**config.mk**
```make
export PLATFORM = asap7
export DESIGN_NAME = pipe_stage_buf_flat
export DESIGN_NICKNAME = d
export VERILOG_FILES = /design/src/rtl/pipe_stage_if.sv /design/src/rtl/pipe_stage_buf.sv /design/src/flat_wrapper.sv
export SDC_FILE = /design/constraint.sdc
export NUM_CORES = 1
export LEC_CHECK = 0
export ABC_AREA = 1
export BUFFER_PORTS_ARGS = -buffer_cell BUFx4_ASAP7_75t_R
export CORE_MARGIN = 1.5
export CORE_UTILIZATION = 45
export CORNER = BC
export CTS_BUF_LIST = BUFx2_ASAP7_75t_R BUFx4_ASAP7_75t_R BUFx8_ASAP7_75t_R
export DETAILED_ROUTE_END_ITERATION = 16
export MAX_ROUTING_LAYER = M5
export PLACE_DENSITY = 0.68
export SETUP_SLACK_MARGIN = 2.0
export SLEW_MARGIN = 5
export SYNTH_ARGS = -nofsm -noshare
export SYNTH_HDL_FRONTEND = slang
export SYNTH_SLANG_ARGS = --single-unit
```
**constraint.sdc**
```tcl
# times in ps, capacitances in fF
create_clock -name clk -period 580 [get_ports clk]
set_input_delay 29 -clock clk [delete_from_list [all_inputs] [get_ports clk]]
set_output_delay 29 -clock clk [all_outputs]
set_load 3 [all_outputs]
```
**src/rtl/pipe_stage_if.sv**
```systemverilog
// Handshake bundle between pipeline stages: upstream input side and downstream output side.
interface pipe_stage_if #(
  parameter int WIDTH = 49
);
  logic             in_valid;
  logic [WIDTH-1:0] in_data;
  logic             in_ready;
  logic             out_valid;
  logic [WIDTH-1:0] out_data;
  logic             out_ready;

  modport master (
    output in_valid, in_data, out_ready,
    input  in_ready, out_valid, out_data
  );

  modport slave (
    input  in_valid, in_data, out_ready,
    output in_ready, out_valid, out_data
  );
endinterface

```
**src/rtl/pipe_stage_buf.sv**
```systemverilog
// Elastic pipeline-stage register with legacy stall/flush, optional skid entry
// for a registered in_ready, and a saturating stall-cycle counter.
module pipe_stage_buf #(
  parameter int               WIDTH    = 49,
  parameter logic [WIDTH-1:0] NOP_WORD = 49'h0_0000_0000_E200,
  parameter int               SKID     = 1,
  parameter int               CNT_W    = 16
) (
  input  logic             clk,
  input  logic             reset,
  input  logic             flush,
  input  logic             stall,
  pipe_stage_if.slave      bus,
  output logic [1:0]       count,
  output logic [CNT_W-1:0] stall_cnt
);

  typedef enum logic [1:0] {
    EMPTY = 2'd0,
    ONE   = 2'd1,
    TWO   = 2'd2
  } state_t;

  state_t             state_r, state_n;
  logic [WIDTH-1:0]   m_r, m_n;
  logic [WIDTH-1:0]   s_r, s_n;
  logic               in_ready_r;
  logic [CNT_W-1:0]   stall_cnt_r;
  logic               hold_s;
  logic               out_valid_s;
  logic               drain_s;
  logic               accept_s;
  logic               in_ready_comb_s;
  logic               stall_inc_s;

  // An unknown stall is treated as a hold so a bad hazard signal never loses an entry
  always_comb begin
    case (stall)
      1'b0:    hold_s = 1'b0;
      default: hold_s = 1'b1;
    endcase
  end

  assign out_valid_s     = (state_r != EMPTY);
  assign drain_s         = out_valid_s & bus.out_ready & ~hold_s;
  assign in_ready_comb_s = ~out_valid_s | drain_s;
  assign accept_s        = bus.in_valid & bus.in_ready;

  assign bus.in_ready  = (SKID != 0) ? in_ready_r : in_ready_comb_s;
  assign bus.out_valid = out_valid_s;
  assign bus.out_data  = m_r;
  assign stall_cnt     = stall_cnt_r;

  // Next-state and storage update; flush/reset override any transfer in flight
  always_comb begin
    state_n = state_r;
    m_n     = m_r;
    s_n     = s_r;
    case (state_r)
      EMPTY: begin
        if (accept_s) begin
          m_n     = bus.in_data;
          state_n = ONE;
        end else begin
          state_n = EMPTY;
        end
      end
      ONE: begin
        if (accept_s && drain_s) begin
          m_n = bus.in_data;
        end else if (accept_s) begin
          s_n     = bus.in_data;
          state_n = TWO;
        end else if (drain_s) begin
          m_n     = NOP_WORD;
          state_n = EMPTY;
        end else begin
          state_n = ONE;
        end
      end
      TWO: begin
        if (drain_s) begin
          m_n     = s_r;
          s_n     = NOP_WORD;
          state_n = ONE;
        end else begin
          state_n = TWO;
        end
      end
      default: begin
        m_n     = NOP_WORD;
        s_n     = NOP_WORD;
        state_n = EMPTY;
      end
    endcase
    if (flush || reset) begin
      m_n     = NOP_WORD;
      s_n     = NOP_WORD;
      state_n = EMPTY;
    end else begin
      state_n = state_n;
    end
  end

  // State and payload registers
  always_ff @(posedge clk) begin
    state_r    <= state_n;
    m_r        <= m_n;
    s_r        <= s_n;
    in_ready_r <= (state_n != TWO);
  end

  assign stall_inc_s = out_valid_s & ~drain_s & (stall_cnt_r != {CNT_W{1'b1}});

  // Stall counter: only reset clears it, flush leaves it alone
  always_ff @(posedge clk) begin
    if (reset) begin
      stall_cnt_r <= {CNT_W{1'b0}};
    end else if (stall_inc_s) begin
      stall_cnt_r <= stall_cnt_r + {{(CNT_W-1){1'b0}}, 1'b1};
    end else begin
      stall_cnt_r <= stall_cnt_r;
    end
  end

  // Occupancy decode
  always_comb begin
    case (state_r)
      EMPTY:   count = 2'd0;
      ONE:     count = 2'd1;
      TWO:     count = 2'd2;
      default: count = 2'd0;
    endcase
  end

endmodule

```
**src/flat_wrapper.sv**
```systemverilog
// flat-port wrapper written by rule: the top's interface ports become plain ports
module pipe_stage_buf_flat 
#(
  parameter int               WIDTH    = 49,
  parameter logic [WIDTH-1:0] NOP_WORD = 49'h0_0000_0000_E200,
  parameter int               SKID     = 1,
  parameter int               CNT_W    = 16
)
  (clk, reset, flush, stall, count, stall_cnt, bus_in_valid, bus_in_data, bus_out_ready, bus_in_ready, bus_out_valid, bus_out_data);
  pipe_stage_if #(.WIDTH(WIDTH)) bus_i ();
  input  logic clk;
  input  logic reset;
  input  logic flush;
  input  logic stall;
  output logic [1:0] count;
  output logic [CNT_W-1:0] stall_cnt;
  input wire logic [$bits(bus_i.in_valid)-1:0] bus_in_valid;
  input wire logic [$bits(bus_i.in_data)-1:0] bus_in_data;
  input wire logic [$bits(bus_i.out_ready)-1:0] bus_out_ready;
  output wire logic [$bits(bus_i.in_ready)-1:0] bus_in_ready;
  output wire logic [$bits(bus_i.out_valid)-1:0] bus_out_valid;
  output wire logic [$bits(bus_i.out_data)-1:0] bus_out_data;
  assign bus_i.in_valid = bus_in_valid;
  assign bus_i.in_data = bus_in_data;
  assign bus_i.out_ready = bus_out_ready;
  assign bus_in_ready = bus_i.in_ready;
  assign bus_out_valid = bus_i.out_valid;
  assign bus_out_data = bus_i.out_data;
  pipe_stage_buf #(.WIDTH(WIDTH), .NOP_WORD(NOP_WORD), .SKID(SKID), .CNT_W(CNT_W)) u_core (.clk(clk), .reset(reset), .flush(flush), .stall(stall), .bus(bus_i), .count(count), .stall_cnt(stall_cnt));
endmodule
```
==> out/metrics.csv, run 1 <==
metric,value,unit
status,"finished, final reports clean",
drc,0,
drtIter0Drc,94,
seqCellArea,34.1,um^2
ys_warn_count,1,
relSlewSlack,0.274,
rsz0062_at_grt,no,
layout.cells.non_filler,997,
min_path_type,input pin to register,
crit_path_frequent_cell,NOR2x1,
finalInstanceArea,111,um^2
placed_area,105,um^2
p_int,533,uW
drt_wl_total,1.97,mm
critPathRequiredTime,635,ps
wl_m2,794,um
cts_resized,0,
grt_max_degree,58,
syn_inst,766,
power_density,6900,nW/um^2
n_antenna_cell,0,
cts_setup_buffers,0,
cts_max_level,4,
placed_cells,944,
core,202,um^2
grt_use_total,0.105,
grt_pass1_wl,3.20,mm
tritoncts,built,
seqPwrFrac,0.426,
dr.pass1.iters,3,
ys_ff_latch,117,
period_share,0.657,
dr_wl_m3,963,um
fp.dieH,17.4,um
clock-sinks,117,
finalHoldViolCount,0,
place_hpwl,1.36,mm
root_buffer,BUFx4,
place_congestion,0.577,
hold_ws,2.41,ps
ys.flop_type,DFFHQNx1,
p_leak,0.0643,uW
synth_area_leaders,"DFFHQNx1 36%, AOI21x1 12%, OAI21x1 6.9%",
total_power,766,uW
port_buffers,123,
setup_viol,0,
synthToLayoutAreaGrowth,18.6,%
cts_buffers,17,
syn-cell-area,93.5,um^2
cpPeakStageDelay,82,ps
vias_per_cell,6.77,
drive_gt1_frac,0.287,
synth_area_leader_cell,DFFHQNx1,
grt_overflow_total,0,
synth_top_area_frac,0.365,
antenna_left,0,
cts_hold_buf,18,
worstSetupStartpointType,register,
clock_latency,59,ps
drv_slew,0,
maxCapViolCount,0,
vias,6751,
start_util,0.464,
fin_crit,381,ps
io_pins,124,
switchingPower,233,uW
cts.clk_slew.worst_paths,13,ps
multiInputGateArea,49.5,um^2
post_drt_wl_per_cell,1.97,um
wl_m4,133,um
yosysMostFrequentCell,INVx1,
p_comb_frac,0.197,
critPathKind,register to register,
yosys-top-cells-count,"123 x INVx1, 117 x DFFHQNx1, 95 x AOI21x1",
synth_cell_types,25,
grt_pass1_vias,6501,
switching_share,0.304,
async_flop_share,0,
die-area,303,um^2
cp.arrival,436,ps
worstMarginPinSlew,232,ps
p_clk_frac,0.377,
critPathSlowestCell,DFFHQNx1,
syn-num-nets,821,
worst-path-max-fanout,52,
clockBufferDepth,2,
path_cells,"AND2x4, INVx2, NOR2x1, NOR2x2, BUFx3, OAI21x1, NOR2x1, NOR2x1",
end_kind,register,
syn_area_per_cell,0.122,um^2
nFillCells,1051,
finClkSkew,4.35,ps
ir_drop,1.90,mV
ys_seq_area_frac,0.365,
rows,52,
die_w,17.4,um
nNetsFinal,935,
fmax,2630,MHz
finalSetupTns,0,ps
==> power by group through the flow <==
stage | sequential [uW] | combinational (uW) | clock (uW)
2_1_floorplan | 335 | 110 | 0
3_3_place_gp | 336 | 147 | 0
3_5_place_dp | 336 | 148 | 0
4_1_cts | 326 | 151 | 291
5_1_grt | 327 | 158 | 301
6_report | 326 | 151 | 289
==> routing by layer <==
metal	share of wire	global-route usage	vias up
M1	-	-	2723
M2	0.40	0.180	3625
M3	0.49	0.161	321
M4	0.068	0.0265	82
M5	0.038	0.0247	0
M6	0	-	0
M7	0	-	-
==> final cells by class <==
type / count / area share
Multi-Input combinational cell: 468 / 0.446
Inverter: 128 / 0.0512
Clock inverter: 15 / 0.0118
Tap cell: 104 / 0.0273
Timing Repair Buffer: 148 / 0.130
Sequential cell: 117 / 0.307
Clock buffer: 17 / 0.0261
==> placed cells by master, fill, tap and decap left out, drive strengths merged <==
cell | netlist | routed
AND2 | 7 | 7
AND3 | 15 | 15
AO21 | 63 | 63
AO22 | 4 | 4
AOI21 | 95 | 95
AOI211 | 4 | 4
AOI22 | 33 | 33
BUF | 53 | 165
DFFHQN | 117 | 117
INV | 128 | 143
NAND2 | 71 | 71
NAND3 | 1 | 1
NOR2 | 58 | 58
NOR3 | 1 | 1
OA21 | 51 | 51
OAI21 | 55 | 55
OR3 | 4 | 4
XOR2 | 6 | 6
==> sequential cells by signal, summed over array words and instances (netlist names) <==
signal	flops
u_core.bus.out_data	49
u_core.s_r	49
u_core.stall_cnt	16
u_core.state_r	2
u_core.bus.in_ready	1
==> kinds of logic (layout without fill, tap and decap cells) <==
group                  after synthesis  in the layout  share of synthesized area
AO/OA/AOI/OAI                      305            305                      0.366
XOR/XNOR                             6              6                     0.0103
buffers and inverters              181            308                      0.107
flip-flops                         117            117                      0.365
AND/OR/NAND/NOR                    157            157                      0.151
==> worst max-delay path: cells and delay by family (launching register included) <==
kind	cells	cell delay [ps]
buffers and inverters	2	91
AOI/OAI and AO/OA	1	23
DFF	1	82
and+or+nand+nor	5	135
==> worst paths after layout <==
| path | from | end | slack (ps) | depth (start not counted) |
|---|---|---|---|---|
| worst min-delay path | bus_in_data[44] | u_core.s_r[44] | 2 | 4 |
| worst min register to register | u_core.s_r[6] | u_core.s_r[6] | 36 | 1 |
| worst max register to register | u_core.state_r[1] | u_core.bus.out_data[42] | 199 | 8 |
| worst max-delay path | u_core.state_r[1] | u_core.bus.out_data[42] | 199 | 8 |
==> metrics by stage <==
stage	util	setup WS, ps
finish	0.550	199
global route	0.550	191
CTS	0.549	212
detailed placement	0.522	208
global placement	0.522	214
floorplan	-	391
No activity file was read; power rests on OpenSTA's default activity.
==> run 2, diff against run 1 <==
--- a/config.mk
+++ b/config.mk
@@ -13,7 +13,7 @@
 export CTS_BUF_LIST = BUFx2_ASAP7_75t_R BUFx4_ASAP7_75t_R BUFx8_ASAP7_75t_R
 export DETAILED_ROUTE_END_ITERATION = 16
 export MAX_ROUTING_LAYER = M5
-export PLACE_DENSITY = 0.68
+export PLACE_DENSITY = 0.7
 export SETUP_SLACK_MARGIN = 2.0
 export SLEW_MARGIN = 5
 export SYNTH_ARGS = -nofsm -noshare
==> constraint.sdc (replaced) <==
# times in ps, capacitances in fF
create_clock -name clk -period 350 [get_ports clk]
set_input_delay 17.5 -clock clk [delete_from_list [all_inputs] [get_ports clk]]
set_output_delay 17.5 -clock clk [all_outputs]
set_load 3 [all_outputs]
==> run 2 against run 1 <==
Compared with the run above: hold slack better by 2.0 ps; setup slack worse by 140 ps; total power up 66%; cell count up 4.6%; via count up 2.1%; first-iteration DRC count up 13%; non-clock buffer count up 46; critical path type is now register to output pin; largest cell class unchanged; largest power group unchanged.
==> out/metrics.csv, run 2 (synthesis gave the netlist of run 1 again) <==
metric,value,unit,change
grt_pass1_wl,3.14,mm,-1.9%
tritoncts,built,,
fmax,3470,MHz,
path_delay_family,buffers and inverters,,
power_density,11100,nW/um^2,+61%
place_hpwl,1.35,mm,-1.2%
worstSetupStartpointType,register,,
worstMarginPinSlew,160,ps,-72.2 ps
critical_path.endpoint,count[1],,
grt_overflow_total,0,,unchanged
post_drt_wl_per_cell,1.87,um,-5.1%
grt_use_total,0.103,,-0.00198
busiest_layer,M2,,
end_kind,output pin,,
finalHoldViolCount,0,,unchanged
r2r-end,u_core.bus.out_data[44],,
cts_buffers,17,,unchanged
m3_usage,0.150,,-0.0117
cpPeakStageDelay,51,ps,-32 ps
vias_per_cell,6.61,,-2.4%
critPathSlowestCell,BUFx3,,
drc,0,,unchanged
cts_hold_buf,58,,+40
rr_startpoint,u_core.state_r[1],,
final_cell_mix,"124 x BUFx4, 122 x INVx1, 117 x DFFHQNx1",,
cts.clk_slew.worst_paths,13,ps,about the same
worst-path-max-fanout,31,,-40%
cts_resized,0,,unchanged
start_util,0.464,,unchanged
period_share,0.822,,
clock-sinks,117,,unchanged
root_buffer,BUFx4,,
place_congestion,0.576,,-0.10%
io_pins,124,,unchanged
synthToLayoutAreaGrowth,22.6,%,
worstRegToRegCells,7,,-1
finClkSkew,3.24,ps,-1.10 ps
n_antenna_cell,0,,unchanged
vias,6892,,+2.1%
cp.arrival,270,ps,-165 ps
port_buffers,123,,unchanged
crit_path_start,u_core.state_r[0],,
rows,52,,unchanged
antenna_left,0,,unchanged
total_power,1270,uW,+66%
maxCapViolCount,0,,unchanged
critPathKind,register to output pin,,
nNetsFinal,981,,+4.9%
critPathRequiredTime,333,ps,-302 ps
cts_setup_buffers,0,,unchanged
dr.pass1.iters,5,,+2
die_w,17.4,um,unchanged
clock_latency,57,ps,-2 ps
core,202,um^2,unchanged
final_common_cell,BUFx4,,
finalSetupTns,0,ps,unchanged
path_cells,"INVx2, NOR2x2, BUFx3, BUFx4",,
fp.dieH,17.4,um,unchanged
drive_gt1_frac,0.322,,+0.0349
worstSetupPathDepth,4,,-4
status,"finished, final reports clean",,
relSlewSlack,0.499,,+0.226
die-area,303,um^2,unchanged
grt_max_degree,58,,unchanged
cts_max_level,4,,unchanged
p_leak,0.0671,uW,+4.3%
setup_viol,0,,unchanged
grt_pass1_vias,6611,,+1.7%
clockBufferDepth,2,,unchanged
ir_drop,3.24,mV,+70%
rsz0062_at_grt,no,,
fin_crit,288,ps,
use_m2,0.183,,+0.00338
drtIter0Drc,106,,+13%
grtUsagem4,0.0236,,-0.00296
r2r_slack,66,ps,-133 ps
drv_slew,0,,unchanged
path_buf_inv,3,,+1
drt_wl_total,1.95,mm,-0.76%
min_path_type,input pin to register,,
[run 2: cell type report]
type                       instances  area [um^2]
inverter                         128         5.69
timing repair buffer             194         18.1
clock inverter                    10        0.656
tap                              104         3.03
multi-input combinational        468         49.5
sequential                       117         34.1
fill                            1124         87.0
clock buffer                      22         3.57
[run 2: layer usage]
metal / wire (um) / share of wire
M2: 827 / 0.42
M7: 0 / 0
M6: 0 / 0
M5: 95 / 0.049
M4: 134 / 0.069
M3: 893 / 0.46
[run 2: worst min-delay path by stage]
stage	startpoint	end	cells past startpoint
2_1_floorplan	bus_in_data[47]	u_core.s_r[47]	2
3_3_place_gp	u_core.s_r[4]	u_core.s_r[4]	1
3_5_place_dp	u_core.s_r[1]	u_core.s_r[1]	1
4_1_cts	bus_in_data[13]	u_core.bus.out_data[13]	5
5_1_grt	bus_in_data[14]	u_core.bus.out_data[14]	5
6_report	bus_in_data[8]	u_core.bus.out_data[8]	5
[run 2: stage by stage]
stage	instances	area (um^2)	util	hold WS, ps	setup WS (ps)
final	1043	115	0.569	4.37	62.2
after global routing	1043	115	0.569	1.35	49.3
after CTS	1043	115	0.569	1.77	59.6
after detailed placement	953	106	0.527	36.2	70.0
after global placement	953	106	0.527	35.9	73.0
after floorplan	766	93.5	-	23.5	161
[run 2: tightest hold or removal path, cell delays in order]
cell,delay (ps)
BUFx2,10
BUFx4,18
AOI22x1,7
OA21x2,13
AOI21x1,6
[run 2: power by group]
group	total (uW)	switching, uW	internal [uW]
combinational	258	140	118
sequential	541	10.1	531
clock	475	205	270
==> run 3, diff against run 2 <==
--- a/config.mk
+++ b/config.mk
@@ -5,7 +5,7 @@
 export SDC_FILE = /design/constraint.sdc
 export NUM_CORES = 1
 export LEC_CHECK = 0
-export ABC_AREA = 1
+export ABC_AREA = 0
 export BUFFER_PORTS_ARGS = -buffer_cell BUFx4_ASAP7_75t_R
 export CORE_MARGIN = 1.5
 export CORE_UTILIZATION = 45
@@ -13,7 +13,7 @@
 export CTS_BUF_LIST = BUFx2_ASAP7_75t_R BUFx4_ASAP7_75t_R BUFx8_ASAP7_75t_R
 export DETAILED_ROUTE_END_ITERATION = 16
 export MAX_ROUTING_LAYER = M5
-export PLACE_DENSITY = 0.7
+export PLACE_DENSITY = 0.68
 export SETUP_SLACK_MARGIN = 2.0
 export SLEW_MARGIN = 5
 export SYNTH_ARGS = -nofsm -noshare
==> constraint.sdc (replaced) <==
# times in ps, capacitances in fF
create_clock -name clk -period 270 [get_ports clk]
set_input_delay 13.5 -clock clk [delete_from_list [all_inputs] [get_ports clk]]
set_output_delay 13.5 -clock clk [all_outputs]
set_load 3 [all_outputs]
==> run 3 against run 2 <==
Compared with the run above: die area is 4.8% lower; clock power rose by 29%; total power rose by 25%; routed wire length up 3.0%; synthesized area down 5.8%; first-iteration DRC count grew 20%; register-to-register slack worse by 64 ps; critical path depth up 2; non-clock buffer count is 40 higher; cell count shrank 1.2%; count of clock-buffer cells in the layout down 1; critical endpoint is now u_core.bus.out_data[14].
==> out/metrics.csv, run 3 <==
metric,value,unit,change
path_buf_inv,1,,-2
port_buffers,123,,unchanged
syn-cell-area,88.1,um^2,-5.8%
worstSetupStartpointType,register,,
ys_seq_area_frac,0.387,,+0.0224
rsz0062_at_grt,no,,
drc,0,,unchanged
core,192,um^2,-4.9%
layout.cells.non_filler,1031,,-1.2%
finalHoldViolCount,0,,unchanged
die-area,289,um^2,-4.8%
synth_area_leader_cell,DFFHQNx1,,
drive_gt1_frac,0.424,,+0.102
synth_area_leaders,"DFFHQNx1 39%, NOR2x1 8.4%, OA21x2 6.4%",,
grt_use_total,0.110,,+0.00694
dr.pass1.iters,4,,-1
clockBufferDepth,2,,unchanged
antenna_left,0,,unchanged
cts_hold_buf,99,,+71%
rows,51,,-1.9%
final_common_cell,BUFx4,,
period_share,0.991,,
ys.flop_type,DFFHQNx1,,
post_drt_wl_per_cell,1.95,um,+4.2%
finalInstanceArea,112,um^2,-2.5%
finClkSkew,3.62,ps,+0.377 ps
yosysMostFrequentCell,DFFHQNx1,,
critPathSlowestCell,DFFHQNx2,,
worstMarginPinSlew,231,ps,+71.1 ps
placed_cells,902,,-5.4%
synth_top_area_frac,0.387,,+0.0224
fin_crit,268,ps,
fmax,3740,MHz,
yosys-top-cells-count,"117 x DFFHQNx1, 88 x INVx1, 85 x NOR2x1",,
path_cells,"BUFx6f, NAND2x1, OA21x2, AO32x1, NOR2x1, OR3x1",,
syn-num-nets,782,,-4.8%
nNetsFinal,973,,-0.82%
grt_overflow_total,0,,unchanged
setup_viol,0,,unchanged
placed_area,100,um^2,-5.4%
cp.arrival,321,ps,+51 ps
clock-sinks,117,,unchanged
min_path_type,input pin to register,,
grt_pass1_wl,3.22,mm,+2.4%
cts_setup_buffers,0,,unchanged
drv_slew,0,,unchanged
power_density,14200,nW/um^2,+28%
syn_inst,727,,-5.1%
p_leak,0.0697,uW,+3.8%
ys_ff_latch,117,,unchanged
ys_warn_count,1,,unchanged
end_kind,register,,
io_pins,124,,unchanged
root_buffer,BUFx4,,
synth_cell_types,32,,+28%
vias,7136,,+3.5%
grt_pass1_vias,6771,,+2.4%
worst-path-max-fanout,87,,+180%
ir_drop,4.57,mV,+41%
place_hpwl,1.29,mm,-4.5%
cts.clk_slew.worst_paths,11,ps,-2 ps
cts_max_level,4,,unchanged
fp.dieH,17.0,um,-2.4%
maxCapViolCount,0,,unchanged
critPathRequiredTime,324,ps,-9 ps
synthToLayoutAreaGrowth,26.9,%,
final_cell_mix,"124 x BUFx4, 116 x DFFHQNx1, 100 x BUFx2",,
die_w,17.0,um,-2.4%
drt_wl_total,2.01,mm,+3.0%
clock_latency,57,ps,about the same
grt_max_degree,88,,+52%
finalSetupTns,0,ps,unchanged
critPathKind,register to register,,
vias_per_cell,6.92,,+4.7%
n_antenna_cell,0,,unchanged
total_power,1590,uW,+25%
post-route-util,0.583,,+0.0144
drtIter0Drc,127,,+20%
start_util,0.459,,-0.00451
cts_resized,0,,unchanged
cts_buffers,17,,unchanged
path_delay_family,simple AND/OR/NAND/NOR gates,,
status,"finished, final reports clean",,
tritoncts,built,,
async_flop_share,0,,unchanged
relSlewSlack,0.277,,-0.222
place_congestion,0.578,,+0.24%
cpPeakStageDelay,56,ps,+5 ps
syn_area_per_cell,0.121,um^2,-0.74%
## run 3: metal layers
| layer | routed length, um | vias up | track usage |
|---|---|---|---|
| M7 | 0 | - | - |
| M6 | 0 | 0 | - |
| M5 | 62 | 0 | 0.0216 |
| M4 | 167 | 80 | 0.0311 |
| M3 | 976 | 386 | 0.170 |
| M2 | 802 | 3820 | 0.188 |
| M1 | - | 2850 | - |
## run 3: path summary, 6_finish.rpt
path / cells past startpoint / endpoint / slack [ps] / from
min reg2reg: 1 / u_core.stall_cnt[11] / 43 / u_core.stall_cnt[11]
max reg2reg: 6 / u_core.bus.out_data[14] / 2 / u_core.state_r[1]
min: 3 / u_core.state_r[1] / 3 / flush
max: 6 / u_core.bus.out_data[14] / 2 / u_core.state_r[1]
## run 3: logic make-up (layout without fill, tap and decap cells)
group | count (synthesis) | after routing | synth area share
buffers and inverters | 151 | 353 | 0.0968
AOI/OAI and AO/OA | 197 | 197 | 0.243
DFF | 117 | 117 | 0.387
xor gates and xnor gates | 10 | 10 | 0.0189
and+or+nand+nor | 252 | 252 | 0.255
## run 3: layout make-up
type                       instances  area, um^2
fill                            1010        80.0
multi-input combinational        459        45.5
sequential                       117        34.1
timing repair buffer             234        21.1
inverter                          89        3.91
clock buffer                      21        3.50
tap                              102        2.97
clock inverter                     9       0.656
## run 3: worst reg2reg max path, stage delays in order (launching register included)
cell	delay (ps)
DFFHQNx2	56
BUFx6f	28
NAND2x1	109
OA21x2	20
AO32x1	21
NOR2x1	9
OR3x1	23
## run 3: stage by stage
stage	worst slack [ps]	hold slack [ps]
global route	4.08	0.597
floorplan	76.4	27.6
global placement	60.8	32.6
detailed placement	58.1	33.3
finish	2.31	2.97
CTS	32.9	0.683
## run 3: where the power goes
group	total, uW	internal [uW]	switching [uW]
Combinational	283	144	139
Sequential	693	680	13.1
Clock	613	346	267
